### src/rtl/ls148_pkg.sv
// ---------------------------------------------------------------------------
// ls148_pkg
// Shared types and helpers for the LS148-style request encoder.
//   REQ_W        : number of request lines (8)
//   CODE_W       : width of the granted index (3)
//   ls148_state_t: grant FSM states IDLE / HOLD / GAP
//   prio_index() : index of the highest set bit (bit 7 = highest priority)
// ---------------------------------------------------------------------------
package ls148_pkg;

  localparam int REQ_W  = 8;
  localparam int CODE_W = 3;

  typedef enum logic [1:0] {
    IDLE = 2'd0,
    HOLD = 2'd1,
    GAP  = 2'd2
  } ls148_state_t;

  // Ascending scan so that the last set bit seen (the highest) wins.
  function automatic logic [CODE_W-1:0] prio_index(input logic [REQ_W-1:0] vec);
    logic [CODE_W-1:0] res;
    res = '0;
    for (int i = 0; i < REQ_W; i++) begin
      if (vec[i]) res = CODE_W'(i);
    end
    return res;
  endfunction

endpackage

### src/rtl/ls148_req_encoder_if.sv
// ---------------------------------------------------------------------------
// ls148_req_encoder_if
// Valid/ready code bus between the encoder (master) and its consumer (slave).
//   valid : code is offered and held stable until accepted
//   ready : consumer accepts the code when valid & ready
//   code  : binary index of the granted request
// ---------------------------------------------------------------------------
interface ls148_req_encoder_if;
  import ls148_pkg::*;

  logic              valid;
  logic              ready;
  logic [CODE_W-1:0] code;

  modport master (output valid, output code, input ready);
  modport slave  (input valid, input code, output ready);

endinterface

### src/rtl/ls148_core.sv
// ---------------------------------------------------------------------------
// ls148_core
// Purely combinational 8:3 priority encoder.
//   pending : request vector, bit 7 has the highest priority
//   idx     : index of the highest set bit (0 when nothing is set)
//   any     : at least one bit of pending is set
// ---------------------------------------------------------------------------
module ls148_core
  import ls148_pkg::*;
(
  input  logic [REQ_W-1:0]  pending,
  output logic [CODE_W-1:0] idx,
  output logic              any
);

  assign idx = prio_index(pending);
  assign any = |pending;

endmodule

### src/rtl/ls148_req_encoder.sv
// ---------------------------------------------------------------------------
// ls148_req_encoder
// Clocked 74LS148-style 8:3 priority encoder. Falling edges on the
// asynchronous active-low request lines are synchronized, captured into a
// pending register, and the highest pending index is offered on a
// valid/ready bus. A served request is cleared from pending on handshake.
//
// Ports
//   clk    : system clock, all state updates on the rising edge
//   rst_n  : synchronous active-low reset
//   ei_n   : active-low enable; high blocks capture and new grants
//   req_n  : asynchronous active-low request lines
//   bus    : valid/ready/code handshake (master side)
//   gs_n   : group select, always the inverse of valid
//   eo_n   : registered enable-out, low when enabled, idle and nothing pending
//   ovf    : one-cycle pulse when a request edge hits an already pending bit
//
// Parameter
//   SYNC_STAGES : synchronizer depth on each req_n bit, legal range 2..4.
//                 Request-to-valid latency is SYNC_STAGES+2 rising edges.
// ---------------------------------------------------------------------------
module ls148_req_encoder
  import ls148_pkg::*;
#(
  parameter int SYNC_STAGES = 2
) (
  input  logic                 clk,
  input  logic                 rst_n,
  input  logic                 ei_n,
  input  logic [REQ_W-1:0]     req_n,
  ls148_req_encoder_if.master  bus,
  output logic                 gs_n,
  output logic                 eo_n,
  output logic                 ovf
);

  // -------------------------------------------------------------------------
  // Synchronizer and edge history. Both reset to all-ones (inactive) so that
  // a line held low across reset produces a fresh falling edge afterwards.
  // -------------------------------------------------------------------------
  logic [SYNC_STAGES-1:0][REQ_W-1:0] sync_q;
  logic [REQ_W-1:0]                  prev_q;
  logic [REQ_W-1:0]                  req_s;

  always_ff @(posedge clk) begin
    if (!rst_n) begin
      sync_q <= '1;
      prev_q <= '1;
    end else begin
      sync_q <= {sync_q[SYNC_STAGES-2:0], req_n};
      prev_q <= req_s;
    end
  end

  assign req_s = sync_q[SYNC_STAGES-1];

  // Per-bit 1-to-0 detection on the synchronized lines.
  logic [REQ_W-1:0] fall_w;

  genvar gi;
  generate
    for (gi = 0; gi < REQ_W; gi++) begin : g_edge
      assign fall_w[gi] = prev_q[gi] & ~req_s[gi];
    end
  endgenerate

  // -------------------------------------------------------------------------
  // Pending register, clear-on-handshake and overflow detection.
  // -------------------------------------------------------------------------
  logic [REQ_W-1:0]  pending_q, pending_d;
  logic [REQ_W-1:0]  set_w, clr_w;
  logic              ovf_q, ovf_d;
  logic              eo_n_q, eo_n_d;
  logic              hs_w;

  ls148_state_t      state_q;
  logic              valid_q;
  logic [CODE_W-1:0] code_q;

  logic [CODE_W-1:0] idx_w;
  logic              any_w;

  ls148_core u_core (
    .pending (pending_q),
    .idx     (idx_w),
    .any     (any_w)
  );

  // Edges seen while disabled are dropped outright; they never overflow.
  assign set_w = ei_n ? '0 : fall_w;
  assign hs_w  = valid_q & bus.ready;
  assign clr_w = hs_w ? (REQ_W'(1) << code_q) : '0;

  always_comb begin
    // Set is applied after clear, so a new edge on the bit being served
    // keeps it pending; it is excluded from overflow for the same reason.
    pending_d = (pending_q & ~clr_w) | set_w;
    ovf_d     = |(set_w & pending_q & ~clr_w);
    eo_n_d    = ~(~ei_n & ~any_w & (state_q == IDLE));
  end

  always_ff @(posedge clk) begin
    if (!rst_n) begin
      pending_q <= '0;
      ovf_q     <= 1'b0;
      eo_n_q    <= 1'b1;
    end else begin
      pending_q <= pending_d;
      ovf_q     <= ovf_d;
      eo_n_q    <= eo_n_d;
    end
  end

  // -------------------------------------------------------------------------
  // Grant FSM. Priority is sampled only when leaving IDLE; once offered, the
  // code is held until accepted even if ei_n rises or a higher request lands.
  // GAP forces at least one idle cycle between consecutive grants.
  // -------------------------------------------------------------------------
  always_ff @(posedge clk) begin
    if (!rst_n) begin
      state_q <= IDLE;
      valid_q <= 1'b0;
      code_q  <= '0;
    end else begin
      case (state_q)
        IDLE: begin
          if (!ei_n && any_w) begin
            state_q <= HOLD;
            valid_q <= 1'b1;
            code_q  <= idx_w;
          end
        end
        HOLD: begin
          if (bus.ready) begin
            state_q <= GAP;
            valid_q <= 1'b0;
          end
        end
        GAP: begin
          state_q <= IDLE;
        end
        default: begin
          state_q <= IDLE;
          valid_q <= 1'b0;
        end
      endcase
    end
  end

  assign bus.valid = valid_q;
  assign bus.code  = code_q;
  assign gs_n      = ~valid_q;
  assign eo_n      = eo_n_q;
  assign ovf       = ovf_q;

endmodule

### src/flat_wrapper.sv
// flat-port wrapper written by rule: the top's interface ports become plain ports
module ls148_req_encoder_flat import ls148_pkg::*;
#(
  parameter int SYNC_STAGES = 2
)
  (clk, rst_n, ei_n, req_n, gs_n, eo_n, ovf, bus_valid, bus_code, bus_ready);
  ls148_req_encoder_if bus_i ();
  input  logic clk;
  input  logic rst_n;
  input  logic ei_n;
  input  logic [REQ_W-1:0] req_n;
  output logic gs_n;
  output logic eo_n;
  output logic ovf;
  output wire logic [$bits(bus_i.valid)-1:0] bus_valid;
  output wire logic [$bits(bus_i.code)-1:0] bus_code;
  input wire logic [$bits(bus_i.ready)-1:0] bus_ready;
  assign bus_valid = bus_i.valid;
  assign bus_code = bus_i.code;
  assign bus_i.ready = bus_ready;
  ls148_req_encoder #(.SYNC_STAGES(SYNC_STAGES)) u_core (.clk(clk), .rst_n(rst_n), .ei_n(ei_n), .req_n(req_n), .bus(bus_i), .gs_n(gs_n), .eo_n(eo_n), .ovf(ovf));
endmodule
### config.mk
export PLATFORM = asap7
export DESIGN_NAME = ls148_req_encoder_flat
export DESIGN_NICKNAME = d
export VERILOG_FILES = /design/src/rtl/ls148_pkg.sv /design/src/rtl/ls148_req_encoder_if.sv /design/src/rtl/ls148_core.sv /design/src/rtl/ls148_req_encoder.sv /design/src/flat_wrapper.sv
export SDC_FILE = /design/constraint.sdc
export NUM_CORES = 1
export LEC_CHECK = 0
export BUFFER_PORTS_ARGS = -buffer_cell BUFx2_ASAP7_75t_R
export CAP_MARGIN = 0
export CORE_MARGIN = 3
export CORE_UTILIZATION = 52
export CORNER = TC
export DETAILED_ROUTE_END_ITERATION = 10
export PLACE_DENSITY = 0.76
export SKIP_CTS_REPAIR_TIMING = 1
export SLEW_MARGIN = 20
export SYNTH_ARGS = -nofsm -noshare
export SYNTH_HDL_FRONTEND = slang
export SYNTH_HIERARCHICAL = 1
export SYNTH_MINIMUM_KEEP_SIZE = 0
export SYNTH_SLANG_ARGS = --single-unit
### constraint.sdc
# times in ps, capacitances in fF
create_clock -name clk -period 260 [get_ports clk]
set_input_delay 78 -clock clk [delete_from_list [all_inputs] [get_ports clk]]
set_output_delay 78 -clock clk [all_outputs]
set_load 0.5 [all_outputs]
# After elaboration in Yosys (flattened, before gate mapping)
# Cells that the tools add are included.
[word_totals]
input_bits = 12
out_inout_bits = 7
register_bits = 40
wordCells = 66
[classes]
n_shift = 1
reduce_logical = 8
n_eq_ne = 4
bitwise = 29
muxes = 15
[op_table]
columns = ["cell", "count"]
rows = [
  ["bitwise AND 8 bit", 3],
  ["2-to-1 mux 3 bit", 6],
  ["2-to-1 mux 8 bit", 2],
  ["OR reduction 8 bit", 2],
  ["NOT 1 bit", 13],
  ["bitwise AND 1 bit", 11],
  ["NOT 8 bit", 1],
  ["OR 8 bit", 1],
  ["left shift 1 x 3 -> 8 bit, first input constant", 1],
  ["2-to-1 mux 2 bit", 2],
  ["!= test 2 bit, second input constant", 2],
  ["case mux 2 bit (2 select lines)", 1],
  ["AND reduction 2 bit", 2],
  ["2-to-1 mux 1 bit", 3],
  ["case mux 1 bit (3 select lines)", 1],
  ["AND reduction 3 bit", 1],
  ["equality test 2 x 1 -> 1 bit, second input constant", 1],
  ["equality test 2 bit, second input constant", 1],
  ["logical NOT 2 bit", 1],
  ["logical AND 1 bit", 1],
  ["logical NOT 1 bit", 1],
]

# Logic depth before layout (Yosys ltp)
# Gate-level depths: netlist (run 1).
[depth]
ltp_word = 7
ltp_mapped = 6
depth_no_buf = 6

# Hierarchy
# The synthesis (run 1) kept the hierarchy.
[modules_own_cells]
columns = ["mod", "cells_per_inst", "area_each_um2", "instances"]
rows = [
  ["ls148_req_encoder", 150, 21.301, 1],
  ["ls148_core", 10, 0.904, 1],
]

# Worst setup path before layout (run 1)
# Ideal clock, no wire load.
[synth_timing]
path_kind = "register to register"
startpoint = "register u_core.pending_q[5]"
endpoint = "register u_core.code_q[0], in the netlist u_core/bus.code[0]"
path_stages_with_launch = 6
arrival_time_ps = 241.2
period_less_slack_ps = 261.3
path_buffers = 0
slack_ps = -1.3
cell_sequence = "DFFHQNx1 > INVx8 > OR4x1 > OR5x1 > NAND2x1 > OA211x2"
[synth_between]
elab_chain_len = 3
elab_cells_between_ends = 6
classes_between = "mux: 3; reduce/logical: 3"
[synth_rtl]
columns = ["item", "line", "text"]
rows = [
  ["start: declaration", "ls148_req_encoder.sv:70", "logic [REQ_W-1:0] pending_q, pending_d;"],
  ["start signal: assignment", "ls148_req_encoder.sv:108", "pending_q <= pending_d;"],
  ["OR reduction 8 bit", "ls148_core.sv:17", "assign any = |pending;"],
  ["via u_core.any_w", "ls148_req_encoder.sv:81", "logic any_w;"],
  ["logical AND 1 bit", "ls148_req_encoder.sv:127", "if (!ei_n && any_w) begin"],
  ["AND reduction 2 bit (no source line)", "-", ""],
  ["end signal: assignment", "ls148_req_encoder.sv:130", "code_q <= idx_w;"],
  ["end: declaration", "ls148_req_encoder.sv:78", "logic [CODE_W-1:0] code_q;"],
]
# The timed path passes the listed nets, and every way through them passes these cells.
# A chain may end at the register's enable or synchronous reset.

# Final worst setup path (run 1)
# Same ends and word-level chain as after synthesis.

==> results of run 1 <==
routing by layer:
metal	track usage, %	share of wire, %
M3	5.96	48
M2	5.25	36
M4	2.43	13
M6	0	0
M5	1.16	3.0
M7	0	0
final timing paths:
path	from	to	cells after the start
max reg2reg	u_core/pending_q[5]$_SDFF_PN0_	u_core/bus.code[0]$_SDFFE_PN0P_	5
min reg2reg	u_core/sync_q[6]$_SDFF_PN1_	u_core/req_s[6]$_SDFF_PN1_	1
max	u_core/pending_q[5]$_SDFF_PN0_	u_core/bus.code[0]$_SDFFE_PN0P_	5
min	req_n[2]	u_core/sync_q[2]$_SDFF_PN1_	2
power groups by stage:
stage	Sequential [mW]	Combinational [mW]	Clock, mW
2_1_floorplan	0.205	0.0323	0
3_3_place_gp	0.206	0.0441	0
3_5_place_dp	0.206	0.0450	0
4_1_cts	0.198	0.0452	0.138
5_1_grt	0.198	0.0487	0.142
6_report	0.198	0.0463	0.136
flip-flops by register name, summed over array words and instances, names as in the netlist:
register / flops
u_core/sync_q: 8
u_core/bus.code: 3
u_core/eo_n: 1
u_core/pending_q: 8
u_core/prev_q: 8
u_core/state_q: 2
u_core/ovf: 1
u_core/req_s: 8
u_core/bus.valid: 1
cells by family after synthesis:
kind of cell | Yosys count
and+or+nand+nor | 58
DFF | 40
buffers and inverters | 32
AOI/OAI and AO/OA | 30
final cells by class:
| class | count | area share [%] |
|---|---|---|
| Clock buffer | 7 | 3.81 |
| Clock inverter | 1 | 0.276 |
| Inverter | 29 | 5.80 |
| Multi-Input combinational cell | 88 | 33.1 |
| Sequential cell | 40 | 44.3 |
| Tap cell | 46 | 5.08 |
| Timing Repair Buffer | 26 | 7.62 |
cells in the final DEF (no fill, tap or decap), types with 2 or more instances in the layout:
cell type / synthesis / final
AND2x2_ASAP7_75t_R: 4 / 4
AND3x1_ASAP7_75t_R: 6 / 6
AND3x2_ASAP7_75t_R: 2 / 2
AO21x1_ASAP7_75t_R: 9 / 9
AOI211x1_ASAP7_75t_R: 2 / 2
AOI21x1_ASAP7_75t_R: 6 / 6
BUFx2_ASAP7_75t_R: 2 / 23
BUFx3_ASAP7_75t_R: 0 / 8
DFFHQNx1_ASAP7_75t_R: 40 / 39
INVx1_ASAP7_75t_R: 23 / 23
INVx2_ASAP7_75t_R: 2 / 2
INVx3_ASAP7_75t_R: 1 / 2
NAND2x1_ASAP7_75t_R: 17 / 17
NOR2x1_ASAP7_75t_R: 5 / 5
OA211x2_ASAP7_75t_R: 3 / 3
OA21x2_ASAP7_75t_R: 5 / 5
OAI22x1_ASAP7_75t_R: 2 / 2
OR2x2_ASAP7_75t_R: 8 / 8
OR3x1_ASAP7_75t_R: 8 / 8
OR4x1_ASAP7_75t_R: 2 / 2
OR5x1_ASAP7_75t_R: 4 / 4
metrics by stage:
step / power [mW] / cell area, um^2 / cells / hold WS (ps)
after CTS: 0.381 / 26.3 / 236 / 37.5
after global placement: 0.250 / 25.2 / 228 / 46.0
after detailed placement: 0.251 / 25.2 / 228 / 46.0
after floorplan: 0.237 / 22.2 / 160 / 45.7
after global routing: 0.389 / 26.4 / 237 / 34.9
final: 0.380 / 26.4 / 237 / 39.3
==> impl_summary.log, run 1 <==
[metrics] run status: finished, violations left
[metrics] failing checks: setup timing
[metrics] type of the tightest min-delay check: in -> reg
[metrics] required time at the worst-slack endpoint: 307 ps
[metrics] number of DRC markers in iteration 0: 41
[metrics] NumNets Final: 202
[metrics] fmax: 3.78 GHz
[metrics] path type of the worst setup path: reg -> reg
[metrics] utilization after layout: 65.6%
[metrics] PD cells: 14,400 nW/um^2
[metrics] switching power: 0.0906 mW
[metrics] post-synthesis sequential area ratio: 52.5%
[metrics] CP Capture Type: flip-flop
[metrics] portion of total power attributed to combinational logic: 12.2%
[metrics] Placement Rows: 23
[metrics] clock latency reported for the late side of the worst-skew pair: 54 ps
[metrics] ordered cell list for the critical path: INVx8, OR4x1, OR5x1, NAND2x1, OA211x2
[metrics] Final setup viols: 3
[metrics] initial standard-cell utilization of the core: 55.2%
[metrics] Port Buf Inserts: 18
[metrics] detailed placement HPWL: 298 um
[metrics] clock root cell: BUFx2_ASAP7_75t_R
[metrics] Leakage: 23.3 nW
[metrics] M3 routed WL: 177 um
[metrics] synthesis warning total: 34
[metrics] DR vias: 1,374
[metrics] internal reg-to-reg setup slack: -5 ps
[metrics] dpl ws: -3.00 ps
[metrics] most used flip-flop cell after synthesis: DFFHQNx1_ASAP7_75t_R
[metrics] Final Slew Violations: 0
[metrics] register bit total from synthesis: 40
[metrics] # DRC: 0
[metrics] Relative slew margins: 74.6%
[metrics] Async S/R FF share, synth: 0%
[metrics] switching part of the total: 23.8%
[metrics] overall die height: 12.5 um
[metrics] fraction of synthesized cell area taken by the top area cell type: 52.5%
[metrics] highest cell delay on the worst timing path: 78 ps
[metrics] cell type of the slowest stage on the worst timing path: DFFHQNx1_ASAP7_75t_R
[metrics] first-pass GRT wire length: 588 um
[metrics] M2 Routed Length: between 100 and 150 um
[metrics] dominant combinational cell family by area after synthesis: simple AND/OR/NAND/NOR gates
[metrics] CTS H-Tree Depth: 2
[metrics] Placeable Area: roughly 40 um^2
[metrics] most common cell in the netlist: DFFHQNx1_ASAP7_75t_R
[metrics] wire length per cell: ~1.6 um
[metrics] Largest delay share family, worst path: simple AND/OR/NAND/NOR gates
[metrics] least setup slack across all paths after layout: -4.84 ps
[metrics] area growth from synthesis to final layout: 18.8%
[metrics] maximum number of pins on one net before global-route repair: 24
[metrics] reported max-cap violation count: 0
[metrics] full die area: roughly 160 um^2
[metrics] TritonCTS clock tree: done
[metrics] Die X: 12.5 um
[metrics] design internal power: 0.289 mW
[metrics] aggregate negative setup slack: -14.1 ps
[metrics] ranking of synthesized cells by area: DFFHQNx1_ASAP7_75t_R 53%, NAND2x1_ASAP7_75t_R 6.7%, INVx1_ASAP7_75t_R 4.5%
[metrics] number of hold violations in the final report: 0
[metrics] setup repair after global routing missed its margin: true
[metrics] # diodes: 0
[metrics] wire length on M4: 47 um
[metrics] Routed Antenna Nets: 0
[metrics] global route overflow: 0
[metrics] most instantiated cells after synthesis: 40 x DFFHQNx1_ASAP7_75t_R, 23 x INVx1_ASAP7_75t_R, 17 x NAND2x1_ASAP7_75t_R, 9 x AO21x1_ASAP7_75t_R
[metrics] area fraction in and, or, nand and nor cells after synthesis: 23.8%
[metrics] drt total wl: 372 um
[metrics] Max Buffers Root-to-Sink: 2
[metrics] CP Buf/Inv Count: 1
[metrics] adder-cell share of the synthesized area: 0%
[metrics] startpoint kind of the worst setup timing path: flip-flop
[metrics] fill cell total of the finished layout: 225
[metrics] Tightest Pin Transition: approximately 81 ps
[metrics] post-synthesis instance area: 22.2 um^2
[metrics] number of buffers created by CTS: 5
[metrics] number of global-route vias before repair: 1,354
[metrics] final weighted congestion of routability-driven global placement: between 0.4 and 0.5
[metrics] area fraction in compound gates after synthesis: roughly 16%
[metrics] min Tclk post-route: between 200 and 300 ps
[metrics] Vias per Instance: 5.80
[metrics] count of different cell masters after synthesis: 29
[metrics] Net Count, Synth: 172
[metrics] clock tree skew after final layout: 4.94 ps
[metrics] fraction of synthesized cell area in xor and xnor cells: 0%
[metrics] ratio of cells with drive above 1 in the final layout: 34.6%
[metrics] largest fanout on the critical path: 5
[metrics] Synth Instances: 160
[metrics] total area of sequential cells: around 12 um^2
[metrics] Data arrival, critical path: 311 ps
[metrics] clock sink total: 40
[metrics] clock transition at the register clock pins on the worst setup and hold paths after CTS: around 38 ps
[metrics] area occupied by multi-input gates: 8.75 um^2
[metrics] Clk pwr share: a little over a third
[metrics] total I/O pin count: 19
[metrics] detailed-routing iteration count for the pre-antenna-repair pass: 4
[metrics] Max rail drop VDD: 4240 uV
[metrics] Flop pwr share: ~52%
[metrics] final critical-path share of the clock period: 102%
[metrics] post-synth top area cell: DFFHQNx1_ASAP7_75t_R
[metrics] Avg Synthesized Cell Area: 0.139 um^2
[metrics] total routing resource utilization after global routing: 3.01%
Power figures use the tool's default switching activity.
==> run 2: changes to the inputs <==
--- a/config.mk
+++ b/config.mk
@@ -5,14 +5,14 @@
 export SDC_FILE = /design/constraint.sdc
 export NUM_CORES = 1
 export LEC_CHECK = 0
-export BUFFER_PORTS_ARGS = -buffer_cell BUFx2_ASAP7_75t_R
+export ABC_AREA = 1
 export CAP_MARGIN = 0
 export CORE_MARGIN = 3
-export CORE_UTILIZATION = 52
+export CORE_UTILIZATION = 56
 export CORNER = TC
 export DETAILED_ROUTE_END_ITERATION = 10
-export PLACE_DENSITY = 0.76
-export SKIP_CTS_REPAIR_TIMING = 1
+export DONT_BUFFER_PORTS = 1
+export PLACE_DENSITY = 0.77
 export SLEW_MARGIN = 20
 export SYNTH_ARGS = -nofsm -noshare
 export SYNTH_HDL_FRONTEND = slang
==> run 2 against run 1 <==
  * The run now ends clean
  * First-iteration DRC count shrank 39%
  * Cell count grew 5.5%
  * Area after synthesis grew 18%
  * Sequential share of layout area shrank 3.6 points
  * Largest power group unchanged
==> impl_summary.log, run 2 <==
[metrics] Leakage: 24.5 nW (was 23.3 nW)
[metrics] TritonCTS clock tree: done (unchanged)
[metrics] path type of the worst setup path: reg -> reg (unchanged)
[metrics] cell count of the worst hold path: 1 (was 2)
[metrics] post-synthesis instance area: 26.2 um^2 (was 22.2 um^2)
[metrics] switching part of the total: 25.0% (was 23.8%)
[metrics] Placeable Area: 44.1 um^2 (was 40.2 um^2)
[metrics] type of the tightest min-delay check: in -> reg (unchanged)
[metrics] dpl ws: 10.2 ps (was -3.00 ps)
[metrics] number of DRC markers in iteration 0: 25 (was 41)
[metrics] Tightest Pin Transition: 74.4 ps (was 81.4 ps)
[metrics] final critical-path share of the clock period: 96.1% (was 102%)
[metrics] final cell count without fillers: 250 (was 237)
[metrics] aggregate negative setup slack: 0 ps (was -14.1 ps)
[metrics] clock transition at the register clock pins on the worst setup and hold paths after CTS: 38 ps (about the same)
[metrics] ratio of cells with drive above 1 in the final layout: 27.2% (was 34.6%)
[metrics] Avg Synthesized Cell Area: 0.136 um^2 (was 0.139 um^2)
[metrics] least setup slack across all paths after layout: 10.2 ps (was -4.84 ps)
[metrics] startpoint kind of the worst setup timing path: flip-flop (unchanged)
[metrics] number of buffers created by CTS: 5 (unchanged)
[metrics] # DRC: 0 (unchanged)
[metrics] CTS H-Tree Depth: 2 (unchanged)
[metrics] min Tclk post-route: 250 ps (was 265 ps)
[metrics] Data arrival, critical path: 294 ps (was 311 ps)
[metrics] Routed Antenna Nets: 0 (unchanged)
[metrics] Relative slew margins: 76.7% (was 74.6%)
[metrics] Flop pwr share: 52.1% (was 52.0%)
[metrics] clock tree skew after final layout: 4.80 ps (was 4.94 ps)
[metrics] Net Count, Synth: 205 (was 172)
[metrics] full die area: 165 um^2 (was 157 um^2)
[metrics] Die X: 12.8 um (was 12.5 um)
[metrics] Final Power: 0.382 mW (was 0.380 mW)
[metrics] run status: finished clean (was finished, violations left)
[metrics] # diodes: 0 (unchanged)
[metrics] commonest cells after routing, fill and taps aside: 42 x NAND2x1_ASAP7_75t_R, 40 x DFFHQNx1_ASAP7_75t_R, 20 x INVx1_ASAP7_75t_R, 15 x NOR2x1_ASAP7_75t_R (was 39 x DFFHQNx1_ASAP7_75t_R, 23 x BUFx2_ASAP7_75t_R, 23 x INVx1_ASAP7_75t_R, 17 x NAND2x1_ASAP7_75t_R, 9 x AO21x1_ASAP7_75t_R)
[metrics] initial standard-cell utilization of the core: 59.4% (was 55.2%)
[metrics] design internal power: 0.286 mW (was 0.289 mW)
[metrics] most used flip-flop cell after synthesis: DFFHQNx1_ASAP7_75t_R (unchanged)
[metrics] drt total wl: 392 um (was 372 um)
[metrics] reported max-cap violation count: 0 (unchanged)
[metrics] maximum number of pins on one net before global-route repair: 29 (was 24)
[metrics] fraction of synthesized cell area taken by the top area cell type: 44.6% (was 52.5%)
[metrics] count of different cell masters after synthesis: 25 (was 29)
[metrics] total routing resource utilization after global routing: 3.07% (was 3.01%)
[metrics] clock sink total: 40 (unchanged)
[metrics] setup repair after global routing missed its margin: false (was true)
[metrics] worst-case reg-to-reg path depth: 9 (was 5)
[metrics] Async S/R FF share, synth: 0% (unchanged)
[metrics] wire length per cell: 1.57 um (about the same)
[metrics] global route overflow: 0 (unchanged)
[metrics] utilization after layout: 65.0% (was 65.6%)
[metrics] portion of total power attributed to combinational logic: 11.9% (was 12.2%)
[metrics] post-synthesis sequential area ratio: 44.6% (was 52.5%)
[metrics] clock latency reported for the late side of the worst-skew pair: 55 ps (was 54 ps)
[metrics] CP Capture Type: flip-flop (unchanged)
[metrics] detailed-routing iteration count for the pre-antenna-repair pass: 2 (was 4)
[metrics] ranking of synthesized cells by area: DFFHQNx1_ASAP7_75t_R 45%, NAND2x1_ASAP7_75t_R 14%, NOR2x1_ASAP7_75t_R 5.0% (was DFFHQNx1_ASAP7_75t_R 53%, NAND2x1_ASAP7_75t_R 6.7%, INVx1_ASAP7_75t_R 4.5%)
[metrics] register bit total from synthesis: 40 (unchanged)
[metrics] Port Buf Inserts: 0 (was 18)
[metrics] synthesis warning total: 34 (unchanged)
[metrics] number of global-route vias before repair: 1,423 (was 1,354)
[metrics] first-pass GRT wire length: 643 um (was 588 um)
[metrics] Synth Instances: 193 (was 160)
[metrics] Vias per Instance: 5.62 (was 5.80)
[metrics] Final Slew Violations: 0 (unchanged)
[metrics] DR vias: 1,406 (was 1,374)
[metrics] Max Buffers Root-to-Sink: 2 (unchanged)
[metrics] largest fanout on the critical path: 5 (unchanged)
[metrics] number of placed cells counting well taps: 239 (was 228)
[metrics] detailed placement HPWL: 319 um (was 298 um)
[metrics] Max rail drop VDD: 3650 uV (was 4240 uV)
[metrics] required time at the worst-slack endpoint: 305 ps (was 307 ps)
[metrics] switching power: 0.0952 mW (was 0.0906 mW)
[metrics] number of hold violations in the final report: 0 (unchanged)
[metrics] area growth from synthesis to final layout: 9.53% (was 18.8%)
[metrics] total I/O pin count: 19 (unchanged)
[metrics] NumNets Final: 213 (was 202)
[metrics] most common cell in the netlist: NAND2x1_ASAP7_75t_R (was DFFHQNx1_ASAP7_75t_R)
[metrics] Placement Rows: 24 (was 23)
[metrics] Final setup viols: 0 (was 3)
[metrics] clock root cell: BUFx2_ASAP7_75t_R (unchanged)
[metrics] fmax: 4.00 GHz (was 3.78 GHz)
[metrics] most instantiated cells after synthesis: 42 x NAND2x1_ASAP7_75t_R, 40 x DFFHQNx1_ASAP7_75t_R, 20 x INVx1_ASAP7_75t_R, 15 x NOR2x1_ASAP7_75t_R (was 40 x DFFHQNx1_ASAP7_75t_R, 23 x INVx1_ASAP7_75t_R, 17 x NAND2x1_ASAP7_75t_R, 9 x AO21x1_ASAP7_75t_R)
[metrics] Clk pwr share: 36.0% (was 35.8%)
[metrics] Post-CTS Hold Buffers: 0
[metrics] final weighted congestion of routability-driven global placement: 0.535 (was 0.490)
[metrics] post-synth top area cell: DFFHQNx1_ASAP7_75t_R (unchanged)
[metrics] PD cells: 13,300 nW/um^2 (was 14,400 nW/um^2)
[metrics] most common cell after layout, fill and taps aside: NAND2x1_ASAP7_75t_R (was DFFHQNx1_ASAP7_75t_R)
[metrics] overall die height: 12.8 um (was 12.5 um)
-- run 2: changes by cell type after synthesis, moves of 5 or more --
cell	delta
NAND2x1_ASAP7_75t_R	+25
AND3x1_ASAP7_75t_R	-5
OR3x1_ASAP7_75t_R	-8
NOR2x1_ASAP7_75t_R	+10
NAND2x2_ASAP7_75t_R	+5
NOR3x1_ASAP7_75t_R	+7
-- run 2: logic make-up after synthesis --
family,after synthesis,synth area share [%]
flip-flops,40,44.6
buffers and inverters,33,7.58
AND/OR/NAND/NOR,97,38.9
AO/OA/AOI/OAI,23,8.97
-- run 2: path summary, 6_finish.rpt --
check	from	slack, ps	end
max reg2reg	u_core/pending_q[4]$_SDFF_PN0_	10	u_core/state_q[0]$_SDFFE_PN0P_
min	rst_n	12	u_core/req_s[1]$_SDFF_PN1_
max	u_core/pending_q[4]$_SDFF_PN0_	10	u_core/state_q[0]$_SDFFE_PN0P_
min reg2reg	u_core/sync_q[7]$_SDFF_PN1_	41	u_core/req_s[7]$_SDFF_PN1_
-- run 2: layer usage --
| layer | vias to the layer above | wire, um | track usage, % |
|---|---|---|---|
| M3 | 57 | 181 | 5.72 |
| M5 | 0 | 14 | 1.20 |
| M2 | 733 | 144 | 5.50 |
| M6 | 0 | 0 | 0 |
| M1 | 602 | - | - |
| M7 | - | 0 | 0 |
| M4 | 14 | 52 | 2.73 |
-- run 2: repair_timing --
| item | in CTS | in global routing |
|---|---|---|
| setup endpoints to repair | 0 | 5 |
| setup buffers | 0 | 3 |
| hold endpoints to repair | 0 | 0 |
| resized for setup | 0 | 0 |
-- run 2: per-stage QoR --
stage               hold slack (ps)  area, um^2
floorplan                      45.7        26.2
global placement               45.5        27.3
detailed placement             45.8        27.3
CTS                            11.0        28.4
global route                   6.86        28.7
finish                         11.6        28.7
-- run 2: final cells by class --
cell class | instances | area [um^2]
Clock inverter | 1 | 0.0729
Timing Repair Buffer | 6 | 0.525
Tap cell | 48 | 1.40
Clock buffer | 7 | 1.01
Inverter | 28 | 1.47
Multi-Input combinational cell | 120 | 12.5
Fill cell | 222 | 15.4
Sequential cell | 40 | 11.7
-- run 2: critical path, stage by stage (launching register included) --
cell	delay, ps
DFFHQNx1_ASAP7_75t_R	63
INVx1_ASAP7_75t_R	23
NOR2x1_ASAP7_75t_R	20
AND3x4_ASAP7_75t_R	29
NAND2x2_ASAP7_75t_R	16
NAND2x2_ASAP7_75t_R	11
INVx1_ASAP7_75t_R	15
NAND2x2_ASAP7_75t_R	15
INVx1_ASAP7_75t_R	20
OA21x2_ASAP7_75t_R	26
-- run 2: power groups by stage --
stage	logic, mW	registers, mW	clock network (mW)
2_1_floorplan	0.0442	0.206	0
3_3_place_gp	0.0433	0.207	0
3_5_place_dp	0.0440	0.207	0
4_1_cts	0.0441	0.199	0.138
5_1_grt	0.0479	0.199	0.146
6_report	0.0452	0.199	0.137
==> run 3: changes to the inputs <==
--- a/config.mk
+++ b/config.mk
@@ -5,14 +5,13 @@
 export SDC_FILE = /design/constraint.sdc
 export NUM_CORES = 1
 export LEC_CHECK = 0
-export ABC_AREA = 1
 export CAP_MARGIN = 0
 export CORE_MARGIN = 3
-export CORE_UTILIZATION = 56
+export CORE_UTILIZATION = 55
 export CORNER = TC
 export DETAILED_ROUTE_END_ITERATION = 10
 export DONT_BUFFER_PORTS = 1
-export PLACE_DENSITY = 0.77
+export PLACE_DENSITY = 0.76
 export SLEW_MARGIN = 20
 export SYNTH_ARGS = -nofsm -noshare
 export SYNTH_HDL_FRONTEND = slang
==> run 3 against run 2 <==
  * Sequential cell count did not move
  * Routed wire length fell by 12%
  * Via count shrank 8.9%
  * Critical endpoint is now u_core/bus.code[1]$_SDFFE_PN0P_
  * Largest cell class is now registers
==> impl_summary.log, run 3 (same netlist as run 1, synthesis figures left out) <==
[metrics] setup repair after global routing missed its margin: false (unchanged)
[metrics] final weighted congestion of routability-driven global placement: 0.498 (was 0.535)
[metrics] least setup slack across all paths after layout: 7.98 ps (was 10.2 ps)
[metrics] Die X: 12.4 um (was 12.8 um)
[metrics] reported max-cap violation count: 0 (unchanged)
[metrics] total routing resource utilization after global routing: 2.83% (was 3.07%)
[metrics] most common cell after layout, fill and taps aside: DFFHQNx1_ASAP7_75t_R (was NAND2x1_ASAP7_75t_R)
[metrics] detailed placement HPWL: 273 um (was 319 um)
[metrics] TritonCTS clock tree: done (unchanged)
[metrics] # DRC: 0 (unchanged)
[metrics] DR vias: 1,281 (was 1,406)
[metrics] number of global-route vias before repair: 1,187 (was 1,423)
[metrics] CP Capture Type: flip-flop (unchanged)
[metrics] area of placed instances: 23.7 um^2 (was 27.3 um^2)
[metrics] Relative slew margins: 79.3% (was 76.7%)
[metrics] startpoint kind of the worst setup timing path: flip-flop (unchanged)
[metrics] NumNets Final: 181 (was 213)
[metrics] full die area: 153 um^2 (was 165 um^2)
[metrics] Max rail drop VDD: 4170 uV (was 3650 uV)
[metrics] Max Buffers Root-to-Sink: 2 (unchanged)
[metrics] overall die height: 12.4 um (was 12.8 um)
[metrics] Placeable Area: 37.5 um^2 (was 44.1 um^2)
[metrics] clock sink total: 40 (unchanged)
[metrics] RR Startpoint: u_core/pending_q[5]$_SDFF_PN0_ (was u_core/pending_q[4]$_SDFF_PN0_)
[metrics] clock root cell: BUFx2_ASAP7_75t_R (unchanged)
[metrics] PD cells: 13,500 nW/um^2 (was 13,300 nW/um^2)
[metrics] source of the critical timing path: u_core/pending_q[5]$_SDFF_PN0_ (was u_core/pending_q[4]$_SDFF_PN0_)
[metrics] Vias per Instance: 5.99 (was 5.62)
[metrics] dpl ws: -1.99 ps (was 10.2 ps)
[metrics] fill cell total of the finished layout: 202 (was 222)
[metrics] Placement Rows: 22 (was 24)
[metrics] # diodes: 0 (unchanged)
[metrics] min Tclk post-route: 252 ps (was 250 ps)
[metrics] maximum number of pins on one net before global-route repair: 25 (was 29)
[metrics] drt total wl: 346 um (was 392 um)
[metrics] area growth from synthesis to final layout: 9.79% (was 9.53%)
[metrics] internal reg-to-reg setup slack: 8 ps (was 10 ps)
[metrics] largest fanout on the critical path: 5 (unchanged)
[metrics] Port Buf Inserts: 0 (unchanged)
[metrics] fmax: 3.97 GHz (was 4.00 GHz)
[metrics] Final Power: 0.330 mW (was 0.382 mW)
[metrics] required time at the worst-slack endpoint: 305 ps (about the same)
[metrics] type of the tightest min-delay check: in -> reg (unchanged)
[metrics] launch point of the worst hold path: rst_n (unchanged)
[metrics] count of instances resized after the clock tree is built: 0 (unchanged)
[metrics] wire length per cell: 1.62 um (was 1.57 um)
[metrics] commonest cells after routing, fill and taps aside: 40 x DFFHQNx1_ASAP7_75t_R, 23 x INVx1_ASAP7_75t_R, 17 x NAND2x1_ASAP7_75t_R, 9 x AO21x1_ASAP7_75t_R (was 42 x NAND2x1_ASAP7_75t_R, 40 x DFFHQNx1_ASAP7_75t_R, 20 x INVx1_ASAP7_75t_R, 15 x NOR2x1_ASAP7_75t_R)
[metrics] final critical-path share of the clock period: 96.9% (was 96.1%)
[metrics] Final Slew Violations: 0 (unchanged)
[metrics] ratio of cells with drive above 1 in the final layout: 25.9% (was 27.2%)
[metrics] reg2reg end: u_core/bus.code[1]$_SDFFE_PN0P_ (was u_core/state_q[0]$_SDFFE_PN0P_)
[metrics] path type of the worst setup path: reg -> reg (unchanged)
[metrics] endpoint of the worst setup timing path: u_core/bus.code[1]$_SDFFE_PN0P_ (was u_core/state_q[0]$_SDFFE_PN0P_)
[metrics] number of hold violations in the final report: 0 (unchanged)
[metrics] clock tree skew after final layout: 4.91 ps (was 4.80 ps)
[metrics] initial standard-cell utilization of the core: 59.2% (was 59.4%)
[metrics] number of buffers created by CTS: 5 (unchanged)
[metrics] Tightest Pin Transition: 66.2 ps (was 74.4 ps)
[metrics] global route overflow: 0 (unchanged)
[metrics] Leakage: 20.7 nW (was 24.5 nW)
[metrics] total I/O pin count: 19 (unchanged)
[metrics] run status: finished clean (unchanged)
[metrics] clock latency reported for the late side of the worst-skew pair: 53 ps (was 55 ps)
[metrics] number of DRC markers in iteration 0: 17 (was 25)
[metrics] first-pass GRT wire length: 549 um (was 643 um)
[metrics] clock transition at the register clock pins on the worst setup and hold paths after CTS: 37 ps (was 38 ps)
[metrics] Routed Antenna Nets: 0 (unchanged)
[metrics] worst-case reg-to-reg path depth: 5 (was 9)
[metrics] final cell count without fillers: 214 (was 250)
[metrics] Post-CTS Hold Buffers: 0 (unchanged)
[metrics] detailed-routing iteration count for the pre-antenna-repair pass: 2 (unchanged)
[metrics] post-CTS repair timing setup buffer count: 0 (unchanged)
[metrics] Final setup viols: 0 (unchanged)
[metrics] CTS H-Tree Depth: 2 (unchanged)
[metrics] final instance area: 24.4 um^2 (was 28.7 um^2)
[metrics] number of placed cells counting well taps: 206 (was 239)
[metrics] Data arrival, critical path: 297 ps (was 294 ps)
==> run 3: critical path, stage by stage, from the launching register on <==
cell and delay, ps:
DFFHQNx1_ASAP7_75t_R 77, INVx8_ASAP7_75t_R 10, OR4x1_ASAP7_75t_R 38, OR5x1_ASAP7_75t_R 54, NAND2x1_ASAP7_75t_R 31, OA211x2_ASAP7_75t_R 33
==> run 3: layer usage <==
metal	share of wire, %	routed length, um	up-vias	track usage, %
M7	0	0	-	0
M3	43	148	66	4.91
M5	4.6	16	0	1.20
M1	-	-	539	-
M4	17	58	10	2.81
M2	36	123	666	5.16
M6	0	0	0	0
==> run 3: cell type report <==
cell class | instances | area, um^2 | area share, %
Sequential cell | 40 | 11.7 | 47.8
Multi-Input combinational cell | 88 | 8.75 | 35.9
Inverter | 29 | 1.53 | 6.28
Tap cell | 44 | 1.28 | 5.26
Clock buffer | 7 | 0.642 | 2.63
Timing Repair Buffer | 5 | 0.437 | 1.79
Clock inverter | 1 | 0.0729 | 0.299
==> run 3: metrics by stage <==
step                TNS [ps]  util (%)  hold WS [ps]
global route               0      65.0          7.74
finish                     0      65.0          16.9
global placement           0      63.1          45.7
CTS                  -0.0361      65.0          11.4
floorplan                  0         -          45.7
detailed placement     -5.80      63.1          45.8
==> run 3: how the worst min path moves through the flow <==
| stage | to | depth (start not counted) |
|---|---|---|
| CTS | u_core/prev_q[6]$_SDFF_PN1_ | 1 |
| global route | u_core/prev_q[1]$_SDFF_PN1_ | 1 |
| global placement | u_core/req_s[5]$_SDFF_PN1_ | 1 |
| floorplan | u_core/req_s[0]$_SDFF_PN1_ | 1 |
| finish | u_core/req_s[6]$_SDFF_PN1_ | 1 |
| detailed placement | u_core/req_s[2]$_SDFF_PN1_ | 1 |
==> run 3: power by group <==
| part | switching [mW] | internal [mW] |
|---|---|---|
| Sequential | 0.00713 | 0.191 |
| Combinational | 0.0170 | 0.0177 |
| Clock | 0.0566 | 0.0410 |
| Total | 0.0808 | 0.249 |
